==> src/rtl/fetch_unit.sv <==
// Instruction fetch front end: issues sequential reads, buffers returned
// instructions in a small queue for decode, and handles branch redirects.
module fetch_unit #(
    parameter int DEPTH = 4,
    parameter int AW    = 32
) (
    input  logic          clk,
    input  logic          rst,
    input  logic [AW-1:0] pc_out,
    output logic          PC_write,
    output logic [AW-1:0] pc_in,
    output logic          imem_req,
    output logic [AW-1:0] imem_addr,
    input  logic [31:0]   imem_rdata,
    input  logic          redirect_valid,
    input  logic [AW-1:0] redirect_pc,
    output logic          if_valid,
    output logic [31:0]   if_instr,
    output logic [AW-1:0] if_pc,
    input  logic          if_ready,
    output logic          redirect_err,
    output logic [1:0]    dbg_state_o
);

    localparam int PW = $clog2(DEPTH);
    localparam int CW = PW + 1;

    localparam logic [1:0] S_RUN   = 2'd0;
    localparam logic [1:0] S_FULL  = 2'd1;
    localparam logic [1:0] S_REDIR = 2'd2;

    logic [1:0]    state_q, state_d;
    logic [CW-1:0] count_q, count_d;
    logic [PW-1:0] rd_ptr_q, rd_ptr_d;
    logic [PW-1:0] wr_ptr_q, wr_ptr_d;
    logic          inf_vld_q;
    logic [AW-1:0] inf_addr_q;
    logic          err_q;
    logic [31:0]   mem_instr_q [DEPTH];
    logic [AW-1:0] mem_pc_q    [DEPTH];

    logic          redir_take;
    logic [CW:0]   occ;
    logic          room;
    logic          fetch;
    logic          push;
    logic          pop;

    // A zero target is a malformed redirect: it only raises the sticky error.
    assign redir_take = redirect_valid && (redirect_pc != '0);
    assign occ        = {1'b0, count_q} + {{CW{1'b0}}, inf_vld_q};
    assign room       = occ < (CW+1)'(DEPTH);
    assign fetch      = !rst && !redir_take && (state_q == S_RUN) && room;

    // Decode handshake: the head transfers on a cycle where if_valid && if_ready;
    // if_valid never depends on if_ready, and if_ready is don't-care while if_valid=0.
    assign if_valid = !rst && (count_q != '0);
    assign pop      = if_valid && if_ready && !redir_take;
    assign push     = !rst && inf_vld_q && !redir_take;

    assign imem_req     = fetch;
    assign imem_addr    = fetch ? pc_out : '0;
    assign PC_write     = !rst && (redir_take || fetch);
    assign pc_in        = (!rst && redir_take) ? redirect_pc : '0;
    assign if_instr     = mem_instr_q[rd_ptr_q];
    assign if_pc        = mem_pc_q[rd_ptr_q];
    assign redirect_err = err_q && !rst;
    assign dbg_state_o  = state_q;

    always_comb begin
        state_d  = state_q;
        count_d  = count_q;
        rd_ptr_d = rd_ptr_q;
        wr_ptr_d = wr_ptr_q;
        case (state_q)
            S_RUN:   if (!room) state_d = S_FULL;
            S_FULL:  if (room)  state_d = S_RUN;
            default: state_d = S_RUN;
        endcase
        if (redir_take) begin
            state_d  = S_REDIR;
            count_d  = '0;
            rd_ptr_d = '0;
            wr_ptr_d = '0;
        end else begin
            if (push) wr_ptr_d = wr_ptr_q + PW'(1);
            if (pop)  rd_ptr_d = rd_ptr_q + PW'(1);
            count_d = count_q + CW'(push) - CW'(pop);
        end
    end

    always_ff @(posedge clk) begin
        if (rst) begin
            state_q    <= S_RUN;
            count_q    <= '0;
            rd_ptr_q   <= '0;
            wr_ptr_q   <= '0;
            inf_vld_q  <= 1'b0;
            inf_addr_q <= '0;
            err_q      <= 1'b0;
        end else begin
            state_q    <= state_d;
            count_q    <= count_d;
            rd_ptr_q   <= rd_ptr_d;
            wr_ptr_q   <= wr_ptr_d;
            inf_vld_q  <= fetch;
            inf_addr_q <= pc_out;
            if (redirect_valid && (redirect_pc == '0)) err_q <= 1'b1;
        end
    end

    always_ff @(posedge clk) begin
        if (push) begin
            mem_instr_q[wr_ptr_q] <= imem_rdata;
            mem_pc_q[wr_ptr_q]    <= inf_addr_q;
        end
    end

endmodule

==> config.mk <==
export PLATFORM = asap7
export DESIGN_NAME = fetch_unit
export DESIGN_NICKNAME = d
export VERILOG_FILES = /design/src/rtl/fetch_unit.sv
export SDC_FILE = /design/constraint.sdc
export NUM_CORES = 1
export LEC_CHECK = 0
export ABC_CLOCK_PERIOD_IN_PS = 680
export BUFFER_PORTS_ARGS = -buffer_cell BUFx4_ASAP7_75t_R
export CORE_AREA = 3 3 26.2 26.4
export CORNER = WC
export CTS_CLUSTER_DIAMETER = 40
export DETAILED_ROUTE_END_ITERATION = 10
export DIE_AREA = 0 0 29.2 29.4
export SLEW_MARGIN = 10
export SYNTH_ARGS = -nofsm -noshare
export SYNTH_HDL_FRONTEND = slang
export SYNTH_SLANG_ARGS = --single-unit
==> constraint.sdc <==
# times in ps, capacitances in fF
create_clock -name clk -period 680 [get_ports clk]
set_input_delay 102 -clock clk [delete_from_list [all_inputs] [get_ports clk]]
set_output_delay 102 -clock clk [all_outputs]
set_load 3 [all_outputs]
==> run summary, run 1 <==
LAYOUT
------------------------------------------------------------------------------------------
Post-synthesis to final-layout area growth                                           12.7%
Net total in the final layout                                                         1848
Antenna cells                                                                            0
Proportion of layout cells with a drive suffix above 1                               41.1%
Final standard cell count with taps included and fillers excluded                     1930

STA
------------------------------------------------------------------------------------------
Count of final max-slew check failures                                                   0
Maximum clock frequency                                                           1530 MHz
Worst-Margin Slew                                                                   256 ps
Share of the cycle needed by the critical path after routing                         96.4%
Clock period minus final worst setup slack                                          655 ps
TNS Setup                                                                             0 ps
Final Hold Viols                                                                         0
Fin Clk Skew                                                                       14.3 ps
Relative slew slack                                                                  20.1%
RSZ-0062 raised after global routing                                                    no
Final setup violation count                                                              0

WORST HOLD PATH
------------------------------------------------------------------------------------------
WHS Endpoint                                                                  inf_addr_q[3]$_SDFF_PP0_
Hold path startpoint                                                             pc_out[3]
Hold Path Cell Cnt                                                                       2
Type of the most critical hold path                                              in -> reg

WORST SETUP PATH
------------------------------------------------------------------------------------------
Worst flop-to-flop path startpoint                                            inf_vld_q$_SDFF_PP0_
Worst reg2reg path endpoint                                                   mem_instr_q[0][23]$_DFFE_PP_
Type of destination of the critical path                                      primary output
Crit start category                                                               register
Setup Crit Path Kind                                                            reg -> out
Endpoint required time on the critical path                                         578 ps
Crit path arrival time                                                              553 ps
Register-to-register setup slack                                                    153 ps
Worst Path Max Fanout                                                                   27
R2R depth                                                                                7

PWR
------------------------------------------------------------------------------------------
Leak                                                                               3420 nW
Maximum resistive drop on vdd                                                      1.80 mV
Switching component of the power                                                  0.261 mW
Power density over the cells                                                   4370 nW/um2
Share of total power in sequential cells                                             46.9%
Sw Ratio                                                                             24.9%
Clock network fraction of design power                                               31.9%
Combinational share of power                                                         21.2%
Power Internal                                                                    0.785 mW

DIE
------------------------------------------------------------------------------------------
Die outline area                                                                   858 um2
DIE HEIGHT                                                                         29.4 um
Row cnt                                                                                 85
Core Area                                                                          532 um2
Effective utilization at floorplan                                                   40.0%
I/O pin count                                                                          234
Die Width                                                                          29.2 um

GRT
------------------------------------------------------------------------------------------
Leftover overflow at the end of global routing                                           0
Wire length of the first global-routing pass                                       7.95 mm
Maximum number of pins on one net before global-route repair                            69
Total track usage                                                                    7.24%
Vias in the first global route                                                       13300

YOSYS
------------------------------------------------------------------------------------------
Syn nets                                                                              1718
Number of warning messages in the yosys log                                              1
Gate count of the mapped netlist                                                      1617
Fraction of synthesized cell area taken by the top area cell type                    41.2%
Total standard cell area after synthesis                                           213 um2
Top cells by area, synth                                                      DFFHQNx1 (41%), AND2x2 (11%), AOI22x1 (8.8%)
Library cells used by synthesis                                                         29
Post-synthesis cell type with the largest combined area                           DFFHQNx1
Yosys reg bits                                                                         301
Register area share after synthesis                                                  41.2%
Post-synthesis area per instance                                                 0.132 um2

DRT
------------------------------------------------------------------------------------------
Routed Wire Length                                                                 5.39 mm
Remaining DRCs                                                                           0
Detailed-route wire length per cell                                                2.79 um
Count of nets left with antenna violations after detail routing                          0
Detailed-route via count                                                             14700
Number of vias per cell after detailed routing                                        7.62
Number of detailed-routing iterations run before antenna repair                          4
Drt initial violations                                                                 223

CTS
------------------------------------------------------------------------------------------
Clock tree from TritonCTS                                                             done
Clock latency reported for the late side of the worst-skew pair                     130 ps
CTS HTree Levels                                                                         1
Root Buffer Master                                                                   BUFx8
Clock tree buffer depth                                                                  3
Clock edge transition at the registers on the reported setup and hold paths          26 ps
Sinks on the clock net                                                                 301
Hold buffers post-CTS                                                                    0
Number of buffers created by CTS                                                        19

PLACE
------------------------------------------------------------------------------------------
Number of input and output port buffers inserted                                       233
Placed cell count                                                                     1891
Global placement routability congestion                                              0.557
Sum of net half-perimeters after detailed placement                                3.52 mm

RUN STATUS
------------------------------------------------------------------------------------------
Run status                                                                       completed

JOB
------------------------------------------------------------------------------------------
Count of max-cap constraint violations                                                   0

kinds of logic after synthesis:
group	after synthesis	share of synthesized area (%)
and+or+nand+nor	539	22.4
AOI/OAI and AO/OA	458	26.1
buffers and inverters	310	9.62
DFF	301	41.2
xor gates and xnor gates	8	0.603
adders and majority gates	1	0.0959
cell usage after synthesis:
cell	n
DFFHQNx1	301
AND5x1	1
OR3x1	3
OA211x2	64
AOI211x1	1
AND4x1	5
BUFx2	107
BUFx6f	11
AND2x2	260
AO21x1	131
OA21x2	6
AO22x1	40
AO22x2	56
OA22x2	1
INVx1	137
NOR2x1	143
AOI22x1	128
BUFx3	46
BUFx4f	9
AO32x1	31
XOR2x2	1
OR2x2	5
AND3x1	37
FAx1	1
XNOR2x2	7
NAND2x2	2
OR4x1	12
OR5x1	2
NAND2x1	69
worst max-delay path by stage:
stage                                    start                    end  depth (start not counted)
final                                 register           if_instr[20]                          6
after global placement          redirect_pc[5]               PC_write                          7
after floorplan                 redirect_pc[8]  count_q[2]$_SDFF_PP0_                         11
after global routing                  register           if_instr[19]                          6
after detailed placement        redirect_pc[8]               PC_write                          7
after CTS                 inf_vld_q$_SDFF_PP0_           imem_addr[3]                          6
cells in the final DEF (no fill, tap or decap), types with 9 or more instances in the layout:
cell      instances
AND2x2          260
AND3x1           37
AO21x1          131
AO22x1           40
AO22x2           56
AO32x1           31
AOI22x1         128
BUFx16f          16
BUFx2            26
BUFx4           233
BUFx6f            9
DFFHQNx1        298
INVx1           135
NAND2x1          69
NOR2x1          143
OA211x2          64
OR4x1            12
metal layers:
layer  wire, um  track usage [%]
M7            0                0
M3         2340             13.3
M4          743             4.48
M6            0                0
M5          175             1.58
M2         2140             16.1
what timing repair did:
action	CTS	global route
endpoints found under the setup margin	12	22
setup buffers	0	5
resized for setup	1	2
layout make-up:
type	instances	area (um2)
repair buffers	282	28.5
fillers	2596	292
well taps	170	4.96
clock inverters	2	0.219
clock buffers	32	7.80
flip-flops and latches	301	87.8
multi-input cells	1006	105
inverters	137	6.04
sequential cells by signal, indices dropped and copies added, names as in the netlist, named ones only:
name and flops:
count_q 3, dbg_state_o 2, err_q 1, inf_addr_q 32, inf_vld_q 1, mem_instr_q 128
mem_pc_q 128, rd_ptr_q 2, wr_ptr_q 2
power by group through the flow:
stage / sequential, mW / combinational, mW / clock [mW]
6_report: 0.492 / 0.222 / 0.334
4_1_cts: 0.493 / 0.226 / 0.338
3_3_place_gp: 0.506 / 0.224 / 0
2_1_floorplan: 0.503 / 0.162 / 0
5_1_grt: 0.494 / 0.234 / 0.351
3_5_place_dp: 0.506 / 0.224 / 0
critical path: stages (launching register included):
cell and delay (ps):
DFFHQNx3 120, BUFx6f 62, BUFx2 73, NAND2x1 20, OA211x2 55, AO21x1 35
BUFx4 45
per-stage QoR:
step	power [mW]	cell area, um2	utilization [%]	hold slack [ps]	setup slack, ps
floorplan	0.666	213	-	94.6	87.7
global placement	0.730	232	43.6	93.3	65.2
detailed placement	0.730	232	43.6	93.4	61.4
CTS	1.06	240	45.1	10.2	7.81
global route	1.08	240	45.1	5.94	1.38
finish	1.05	240	45.1	13.8	24.8
(Power assumes the default switching activity.)
==> inputs of run 2 (changes only) <==
--- a/config.mk
+++ b/config.mk
@@ -12,6 +12,7 @@
 export CTS_CLUSTER_DIAMETER = 40
 export DETAILED_ROUTE_END_ITERATION = 10
 export DIE_AREA = 0 0 29.2 29.4
+export REMOVE_ABC_BUFFERS = 1
 export SLEW_MARGIN = 10
 export SYNTH_ARGS = -nofsm -noshare
 export SYNTH_HDL_FRONTEND = slang
==> run 2 against run 1 <==
Compared with the run above: routed wire length increased by 3.9%; power down 0.20%; die area did not move; flip-flop and latch count did not move; sequential share of layout area hardly changed; worst setup slack improved by 5.7 ps; clock power about the same; clock skew fell by 0.77 ps; via count up 1.6%; critical path type unchanged.
==> run summary, run 2 (synthesis results as in run 1) <==
CTS
------------------------------------------------------------------------------------------
Number of buffers created by CTS                                                        18   was 19
Clock latency reported for the late side of the worst-skew pair                     127 ps   was 130 ps
Clock tree buffer depth                                                                  3   unchanged
CTS HTree Levels                                                                         1   unchanged
Hold buffers post-CTS                                                                    0   unchanged
Clock edge transition at the registers on the reported setup and hold paths          26 ps   about the same
Root Buffer Master                                                                   BUFx8   unchanged
Clock tree from TritonCTS                                                             done   unchanged
Sinks on the clock net                                                                 301   unchanged

DIE
------------------------------------------------------------------------------------------
Die outline area                                                                   858 um2   unchanged
Core Area                                                                          532 um2   unchanged
Effective utilization at floorplan                                                   40.0%   unchanged
I/O pin count                                                                          234   unchanged
Die Width                                                                          29.2 um   unchanged
Row cnt                                                                                 85   unchanged
DIE HEIGHT                                                                         29.4 um   unchanged

DRT
------------------------------------------------------------------------------------------
Number of detailed-routing iterations run before antenna repair                          4   unchanged
Detailed-route wire length per cell                                                2.90 um   was 2.79 um
Count of nets left with antenna violations after detail routing                          0   unchanged
Detailed-route via count                                                             14900   was 14700
Routed Wire Length                                                                 5.60 mm   was 5.39 mm
Number of vias per cell after detailed routing                                        7.75   was 7.62
Remaining DRCs                                                                           0   unchanged
Drt initial violations                                                                 244   was 223

PLACE
------------------------------------------------------------------------------------------
Number of input and output port buffers inserted                                       233   unchanged
Dpl cell area                                                                      232 um2   about the same
Global placement routability congestion                                              0.559   was 0.557
Placement Setup Slack                                                              58.7 ps   was 61.4 ps
Sum of net half-perimeters after detailed placement                                3.57 mm   was 3.52 mm

STA
------------------------------------------------------------------------------------------
Relative slew slack                                                                  21.2%   was 20.1%
Clock period minus final worst setup slack                                          649 ps   was 655 ps
Worst-Margin Slew                                                                   252 ps   was 256 ps
Count of final max-slew check failures                                                   0   unchanged
Final Hold Viols                                                                         0   unchanged
Final setup margin                                                                 30.5 ps   was 24.8 ps
Fin Clk Skew                                                                       13.6 ps   was 14.3 ps
Maximum clock frequency                                                           1540 MHz   was 1530 MHz
Final setup violation count                                                              0   unchanged
TNS Setup                                                                             0 ps   unchanged
RSZ-0062 raised after global routing                                                    no   unchanged
Share of the cycle needed by the critical path after routing                         95.5%   was 96.4%

GRT
------------------------------------------------------------------------------------------
Wire length of the first global-routing pass                                       8.18 mm   was 7.95 mm
M4 track utilization from global routing                                             2.71%   was 4.48%
Vias in the first global route                                                       13400   was 13300
Leftover overflow at the end of global routing                                           0   unchanged
Total track usage                                                                    7.52%   was 7.24%
Maximum number of pins on one net before global-route repair                            65   was 69
Global routing's busiest layer                                                          M2   unchanged
GR M2 Demand/Resource                                                                17.3%   was 16.1%
M3 usage in global routing                                                           14.0%   was 13.3%

WORST SETUP PATH
------------------------------------------------------------------------------------------
Endpoint required time on the critical path                                         578 ps   about the same
CP delay by family, top                                                       simple AND/OR/NAND/NOR gates   was buffers and inverters
Worst Path Max Fanout                                                                   33   was 27
Count of buffer and inverter cells on the critical path                                  2   was 3
CP max-delay cell                                                                 DFFHQNx1   was DFFHQNx3
Crit start category                                                               register   unchanged
Crit path arrival time                                                              547 ps   was 553 ps
Cell-by-cell trace of the critical path                                       OR3x1, AND5x1, OA21x2, BUFx5, AND2x2, BUFx4   was BUFx6f, BUFx2, NAND2x1, OA211x2, AO21x1, BUFx4
Type of destination of the critical path                                      primary output   unchanged
Largest stage delay, worst path                                                     104 ps   was 120 ps
Setup Crit Path Kind                                                            reg -> out   unchanged

JOB
------------------------------------------------------------------------------------------
Count of max-cap constraint violations                                                   0   unchanged

PWR
------------------------------------------------------------------------------------------
Power density over the cells                                                   4360 nW/um2   was 4370 nW/um2
Leak                                                                               3440 nW   was 3420 nW
PnR Total Power                                                                    1.05 mW   about the same
Maximum resistive drop on vdd                                                      1.78 mV   was 1.80 mV

LAYOUT
------------------------------------------------------------------------------------------
Net total in the final layout                                                         1847   was 1848
Fin area                                                                           240 um2   about the same
Commonest non-fill, non-tap cell in the layout                                    DFFHQNx1   unchanged
Number of filler cells placed in the layout                                           2591   was 2596
Area of the multi-input gates                                                      105 um2   unchanged
Highest-count cells in the layout ignoring fill and taps                      DFFHQNx1 (298), AND2x2 (260), BUFx4 (233), NOR2x1 (143), INVx1 (135)   unchanged
FF+latch area                                                                     87.8 um2   unchanged
Antenna cells                                                                            0   unchanged
Largest registers                                                             mem_instr_q x128, mem_pc_q x128, inf_addr_q x32   unchanged
Proportion of layout cells with a drive suffix above 1                               41.0%   was 41.1%
Post-synthesis to final-layout area growth                                           12.9%   was 12.7%

WORST HOLD PATH
------------------------------------------------------------------------------------------
Type of the most critical hold path                                              in -> reg   unchanged

RUN STATUS
------------------------------------------------------------------------------------------
Run status                                                                       completed   unchanged

run 2: changes by cell type in the layout (fill, tap and decap cells not counted):
cell | previous run | this run
BUFx2 | 26 | 19
BUFx3 | 8 | 13
BUFx6f | 9 | 14
BUFx4f | 5 | 2
BUFx5 | 8 | 6
BUFx10 | 5 | 4
BUFx24 | 1 | 2
INVx3 | 2 | 3
INVx8 | 1 | 0
run 2: layout make-up:
type / instances / area share (%)
Multi-Input combinational cell: 1006 / 43.6
Timing Repair Buffer: 282 / 12.0
Clock inverter: 2 / 0.0607
Sequential cell: 301 / 36.6
Tap cell: 170 / 2.06
Clock buffer: 30 / 3.25
Inverter: 137 / 2.51
run 2: worst paths after layout:
kind                             startpoint                            to  slack (ps)  depth (start not counted)
hold / removal                   pc_out[24]     inf_addr_q[24]$_SDFF_PP0_          17                          2
setup / recovery      count_q[1]$_SDFF_PP0_                  imem_addr[1]          31                          6
setup reg to reg       inf_vld_q$_SDFF_PP0_  mem_instr_q[0][13]$_DFFE_PP_         145                          7
hold reg to reg   inf_addr_q[27]$_SDFF_PP0_     mem_pc_q[3][27]$_DFFE_PP_          91                          1
run 2: what timing repair did:
action                                  4_1_cts  5_1_grt
setup buffers                                 1        1
endpoints found under the setup margin       16       30
resized for setup                             0        1
run 2: power by group:
group / internal (mW) / total [mW] / switching [mW]
Clock: 0.188 / 0.333 / 0.144
Combinational: 0.127 / 0.222 / 0.0927
Sequential: 0.471 / 0.492 / 0.0207
Total: 0.786 / 1.05 / 0.258
run 2: worst reg2reg max path: stages, from the launching register on:
cell and delay, ps:
DFFHQNx2 106, BUFx2 51, INVx1 28, AND2x2 36
AND3x1 58, BUFx2 116, AND2x2 77, AO32x1 37
run 2: metrics by stage:
stage	cells	util [%]	hold slack [ps]
5_1_grt	1928	45.2	9.23
2_1_floorplan	1444	-	95.0
3_3_place_gp	1894	43.7	90.8
4_1_cts	1927	45.2	12.3
6_report	1928	45.2	16.6
3_5_place_dp	1894	43.7	95.1
run 2: metal layers:
metal	wire length (um)	up-vias
M1	-	5700
M2	2220	8180
M3	2480	851
M4	562	199
M5	338	8
M6	0	0
M7	0	-
==> inputs of run 3 (changes only) <==
--- a/config.mk
+++ b/config.mk
@@ -12,6 +12,7 @@
 export CTS_CLUSTER_DIAMETER = 40
 export DETAILED_ROUTE_END_ITERATION = 10
 export DIE_AREA = 0 0 29.2 29.4
+export GPL_TIMING_DRIVEN = 0
 export REMOVE_ABC_BUFFERS = 1
 export SLEW_MARGIN = 10
 export SYNTH_ARGS = -nofsm -noshare
==> run 3 against run 2 <==
Compared with the run above: routed wire length rose by 0.61%; critical endpoint is now if_instr[28]; register-to-register slack got worse by 6 ps; non-clock buffer count rose by 63.
==> run summary, run 3 (synthesis results as in run 1) <==
RUN STATUS
------------------------------------------------------------------------------------------
Run status                                                                       completed   unchanged

PWR
------------------------------------------------------------------------------------------
Maximum resistive drop on vdd                                                      1.69 mV   was 1.78 mV
Leak                                                                               3950 nW   was 3440 nW
PnR Total Power                                                                    1.05 mW   about the same
Power density over the cells                                                   4150 nW/um2   was 4360 nW/um2

DIE
------------------------------------------------------------------------------------------
DIE HEIGHT                                                                         29.4 um   unchanged
I/O pin count                                                                          234   unchanged
Die outline area                                                                   858 um2   unchanged
Effective utilization at floorplan                                                   40.0%   unchanged
Core Area                                                                          532 um2   unchanged
Die Width                                                                          29.2 um   unchanged
Row cnt                                                                                 85   unchanged

CTS
------------------------------------------------------------------------------------------
Clock latency reported for the late side of the worst-skew pair                     126 ps   was 127 ps
Sinks on the clock net                                                                 301   unchanged
Hold buffers post-CTS                                                                    0   unchanged
CTS HTree Levels                                                                         1   unchanged
Clock tree buffer depth                                                                  3   unchanged
Clock tree from TritonCTS                                                             done   unchanged
Number of buffers created by CTS                                                        19   was 18
Clock edge transition at the registers on the reported setup and hold paths          25 ps   was 26 ps
Root Buffer Master                                                                   BUFx8   unchanged

WORST HOLD PATH
------------------------------------------------------------------------------------------
Type of the most critical hold path                                              in -> reg   unchanged

GRT
------------------------------------------------------------------------------------------
Maximum number of pins on one net before global-route repair                            36   was 65
Leftover overflow at the end of global routing                                           0   unchanged
Wire length of the first global-routing pass                                       8.20 mm   was 8.18 mm
Total track usage                                                                    7.55%   was 7.52%
Vias in the first global route                                                       13500   was 13400

LAYOUT
------------------------------------------------------------------------------------------
Final standard cell count with taps included and fillers excluded                     1993   was 1928
Proportion of layout cells with a drive suffix above 1                               43.1%   was 41.0%
Net total in the final layout                                                         1912   was 1847
Highest-count cells in the layout ignoring fill and taps                      DFFHQNx1 (298), AND2x2 (260), BUFx4 (233), NOR2x1 (143), INVx1 (135)   unchanged
Largest registers                                                             mem_instr_q x128, mem_pc_q x128, inf_addr_q x32   unchanged
Fin area                                                                           254 um2   was 240 um2
Commonest non-fill, non-tap cell in the layout                                    DFFHQNx1   unchanged
Post-route core utilization                                                          47.8%   was 45.2%
Area of the multi-input gates                                                      105 um2   about the same
Post-synthesis to final-layout area growth                                           19.4%   was 12.9%
FF+latch area                                                                     87.8 um2   unchanged
Antenna cells                                                                            0   unchanged
Number of filler cells placed in the layout                                           2549   was 2591

WORST SETUP PATH
------------------------------------------------------------------------------------------
CP max-delay cell                                                                 DFFHQNx3   was DFFHQNx1
Crit path arrival time                                                              558 ps   was 547 ps
Endpoint required time on the critical path                                         578 ps   about the same
Worst Path Max Fanout                                                                   24   was 33
Crit start category                                                               register   unchanged
Setup Crit Path Kind                                                            reg -> out   unchanged
Cell-by-cell trace of the critical path                                       BUFx2, BUFx16f, BUFx12f, OA211x2, AO21x1, BUFx4   was OR3x1, AND5x1, OA21x2, BUFx5, AND2x2, BUFx4
Type of destination of the critical path                                      primary output   unchanged
Largest stage delay, worst path                                                     131 ps   was 104 ps

DRT
------------------------------------------------------------------------------------------
Detailed-route via count                                                             15100   was 14900
Remaining DRCs                                                                           0   unchanged
Detailed-route wire length per cell                                                2.83 um   was 2.90 um
Count of nets left with antenna violations after detail routing                          0   unchanged
Number of vias per cell after detailed routing                                        7.59   was 7.75
Drt initial violations                                                                 284   was 244
Routed Wire Length                                                                 5.63 mm   was 5.60 mm
Number of detailed-routing iterations run before antenna repair                          4   unchanged

STA
------------------------------------------------------------------------------------------
Fin Clk Skew                                                                       12.3 ps   was 13.6 ps
Clock period minus final worst setup slack                                          660 ps   was 649 ps
Relative slew slack                                                                  36.1%   was 21.2%
Count of final max-slew check failures                                                   0   unchanged
Fin Hold WS                                                                        18.6 ps   was 16.6 ps
Final setup violation count                                                              0   unchanged
Final Hold Viols                                                                         0   unchanged
RSZ-0062 raised after global routing                                                    no   unchanged
Share of the cycle needed by the critical path after routing                         97.1%   was 95.5%
Worst-Margin Slew                                                                   205 ps   was 252 ps
Maximum clock frequency                                                           1510 MHz   was 1540 MHz

PLACE
------------------------------------------------------------------------------------------
Placed cell count                                                                     1955   was 1894
Number of input and output port buffers inserted                                       233   unchanged
Dpl cell area                                                                      245 um2   was 232 um2
Global placement routability congestion                                              0.542   was 0.559
Sum of net half-perimeters after detailed placement                                4.20 mm   was 3.57 mm

JOB
------------------------------------------------------------------------------------------
Count of max-cap constraint violations                                                   0   unchanged

## run 3: cell count changes in the layout (fill, tap and decap cells not counted), moves of 3 or more
cell | previous run | this run
BUFx3 | 13 | 7
BUFx10 | 4 | 14
BUFx12 | 0 | 11
BUFx12f | 0 | 3
BUFx16f | 16 | 26
BUFx6f | 14 | 35
BUFx4f | 2 | 36
BUFx2 | 19 | 4
BUFx5 | 6 | 0
## run 3: area by class of cell
cell class / count / area share, %
Inverter: 137 / 2.38
Multi-Input combinational cell: 1007 / 41.2
Tap cell: 170 / 1.95
Sequential cell: 301 / 34.6
Timing Repair Buffer: 345 / 16.6
Clock inverter: 4 / 0.224
Clock buffer: 29 / 3.06
## run 3: critical path: cells and delay by family, from the launching register on
family / cells / cell delay (ps)
buffers and inverters: 4 / 192
flip-flops: 1 / 131
AO/OA/AOI/OAI: 2 / 95
## run 3: path summary, 6_finish.rpt
check | from | end | slack (ps) | depth (start not counted)
hold reg to reg | dbg_state_o[1]$_SDFFE_PP0P_ | dbg_state_o[0]$_SDFFE_PP0P_ | 85 | 2
setup / recovery | register | if_instr[28] | 20 | 6
hold / removal | pc_out[2] | inf_addr_q[2]$_SDFF_PP0_ | 19 | 2
setup reg to reg | inf_vld_q$_SDFF_PP0_ | mem_instr_q[0][9]$_DFFE_PP_ | 139 | 8
## run 3: routing by layer
metal | routed length [um] | global-route usage, % | vias up | share of wire (%)
M5 | 281 | 2.22 | 2 | 5.0
M2 | 2140 | 16.3 | 8302 | 38
M7 | 0 | 0 | - | 0
M4 | 561 | 3.01 | 201 | 10
M6 | 0 | 0 | 0 | 0
M3 | 2660 | 15.1 | 794 | 47
M1 | - | - | 5832 | -
## run 3: stage by stage
step	setup WS [ps]	setup TNS (ps)
6_report	19.5	0
5_1_grt	4.47	0
4_1_cts	2.20	0
3_5_place_dp	-67.9	-271
3_3_place_gp	-1469	-167206
2_1_floorplan	-1082	-69349
## run 3: power breakdown
part	internal [mW]	total, mW	leakage [nW]	switching (mW)
combinational	0.128	0.224	2840	0.0925
clock	0.190	0.338	172	0.148
sequential	0.471	0.492	941	0.0206
## run 3: what timing repair did
| action | 4_1_cts | 5_1_grt |
|---|---|---|
| setup buffers | 1 | 3 |
| resized for setup | 0 | 1 |
| setup endpoints to repair | 33 | 34 |
| cloned | 1 | 0 |
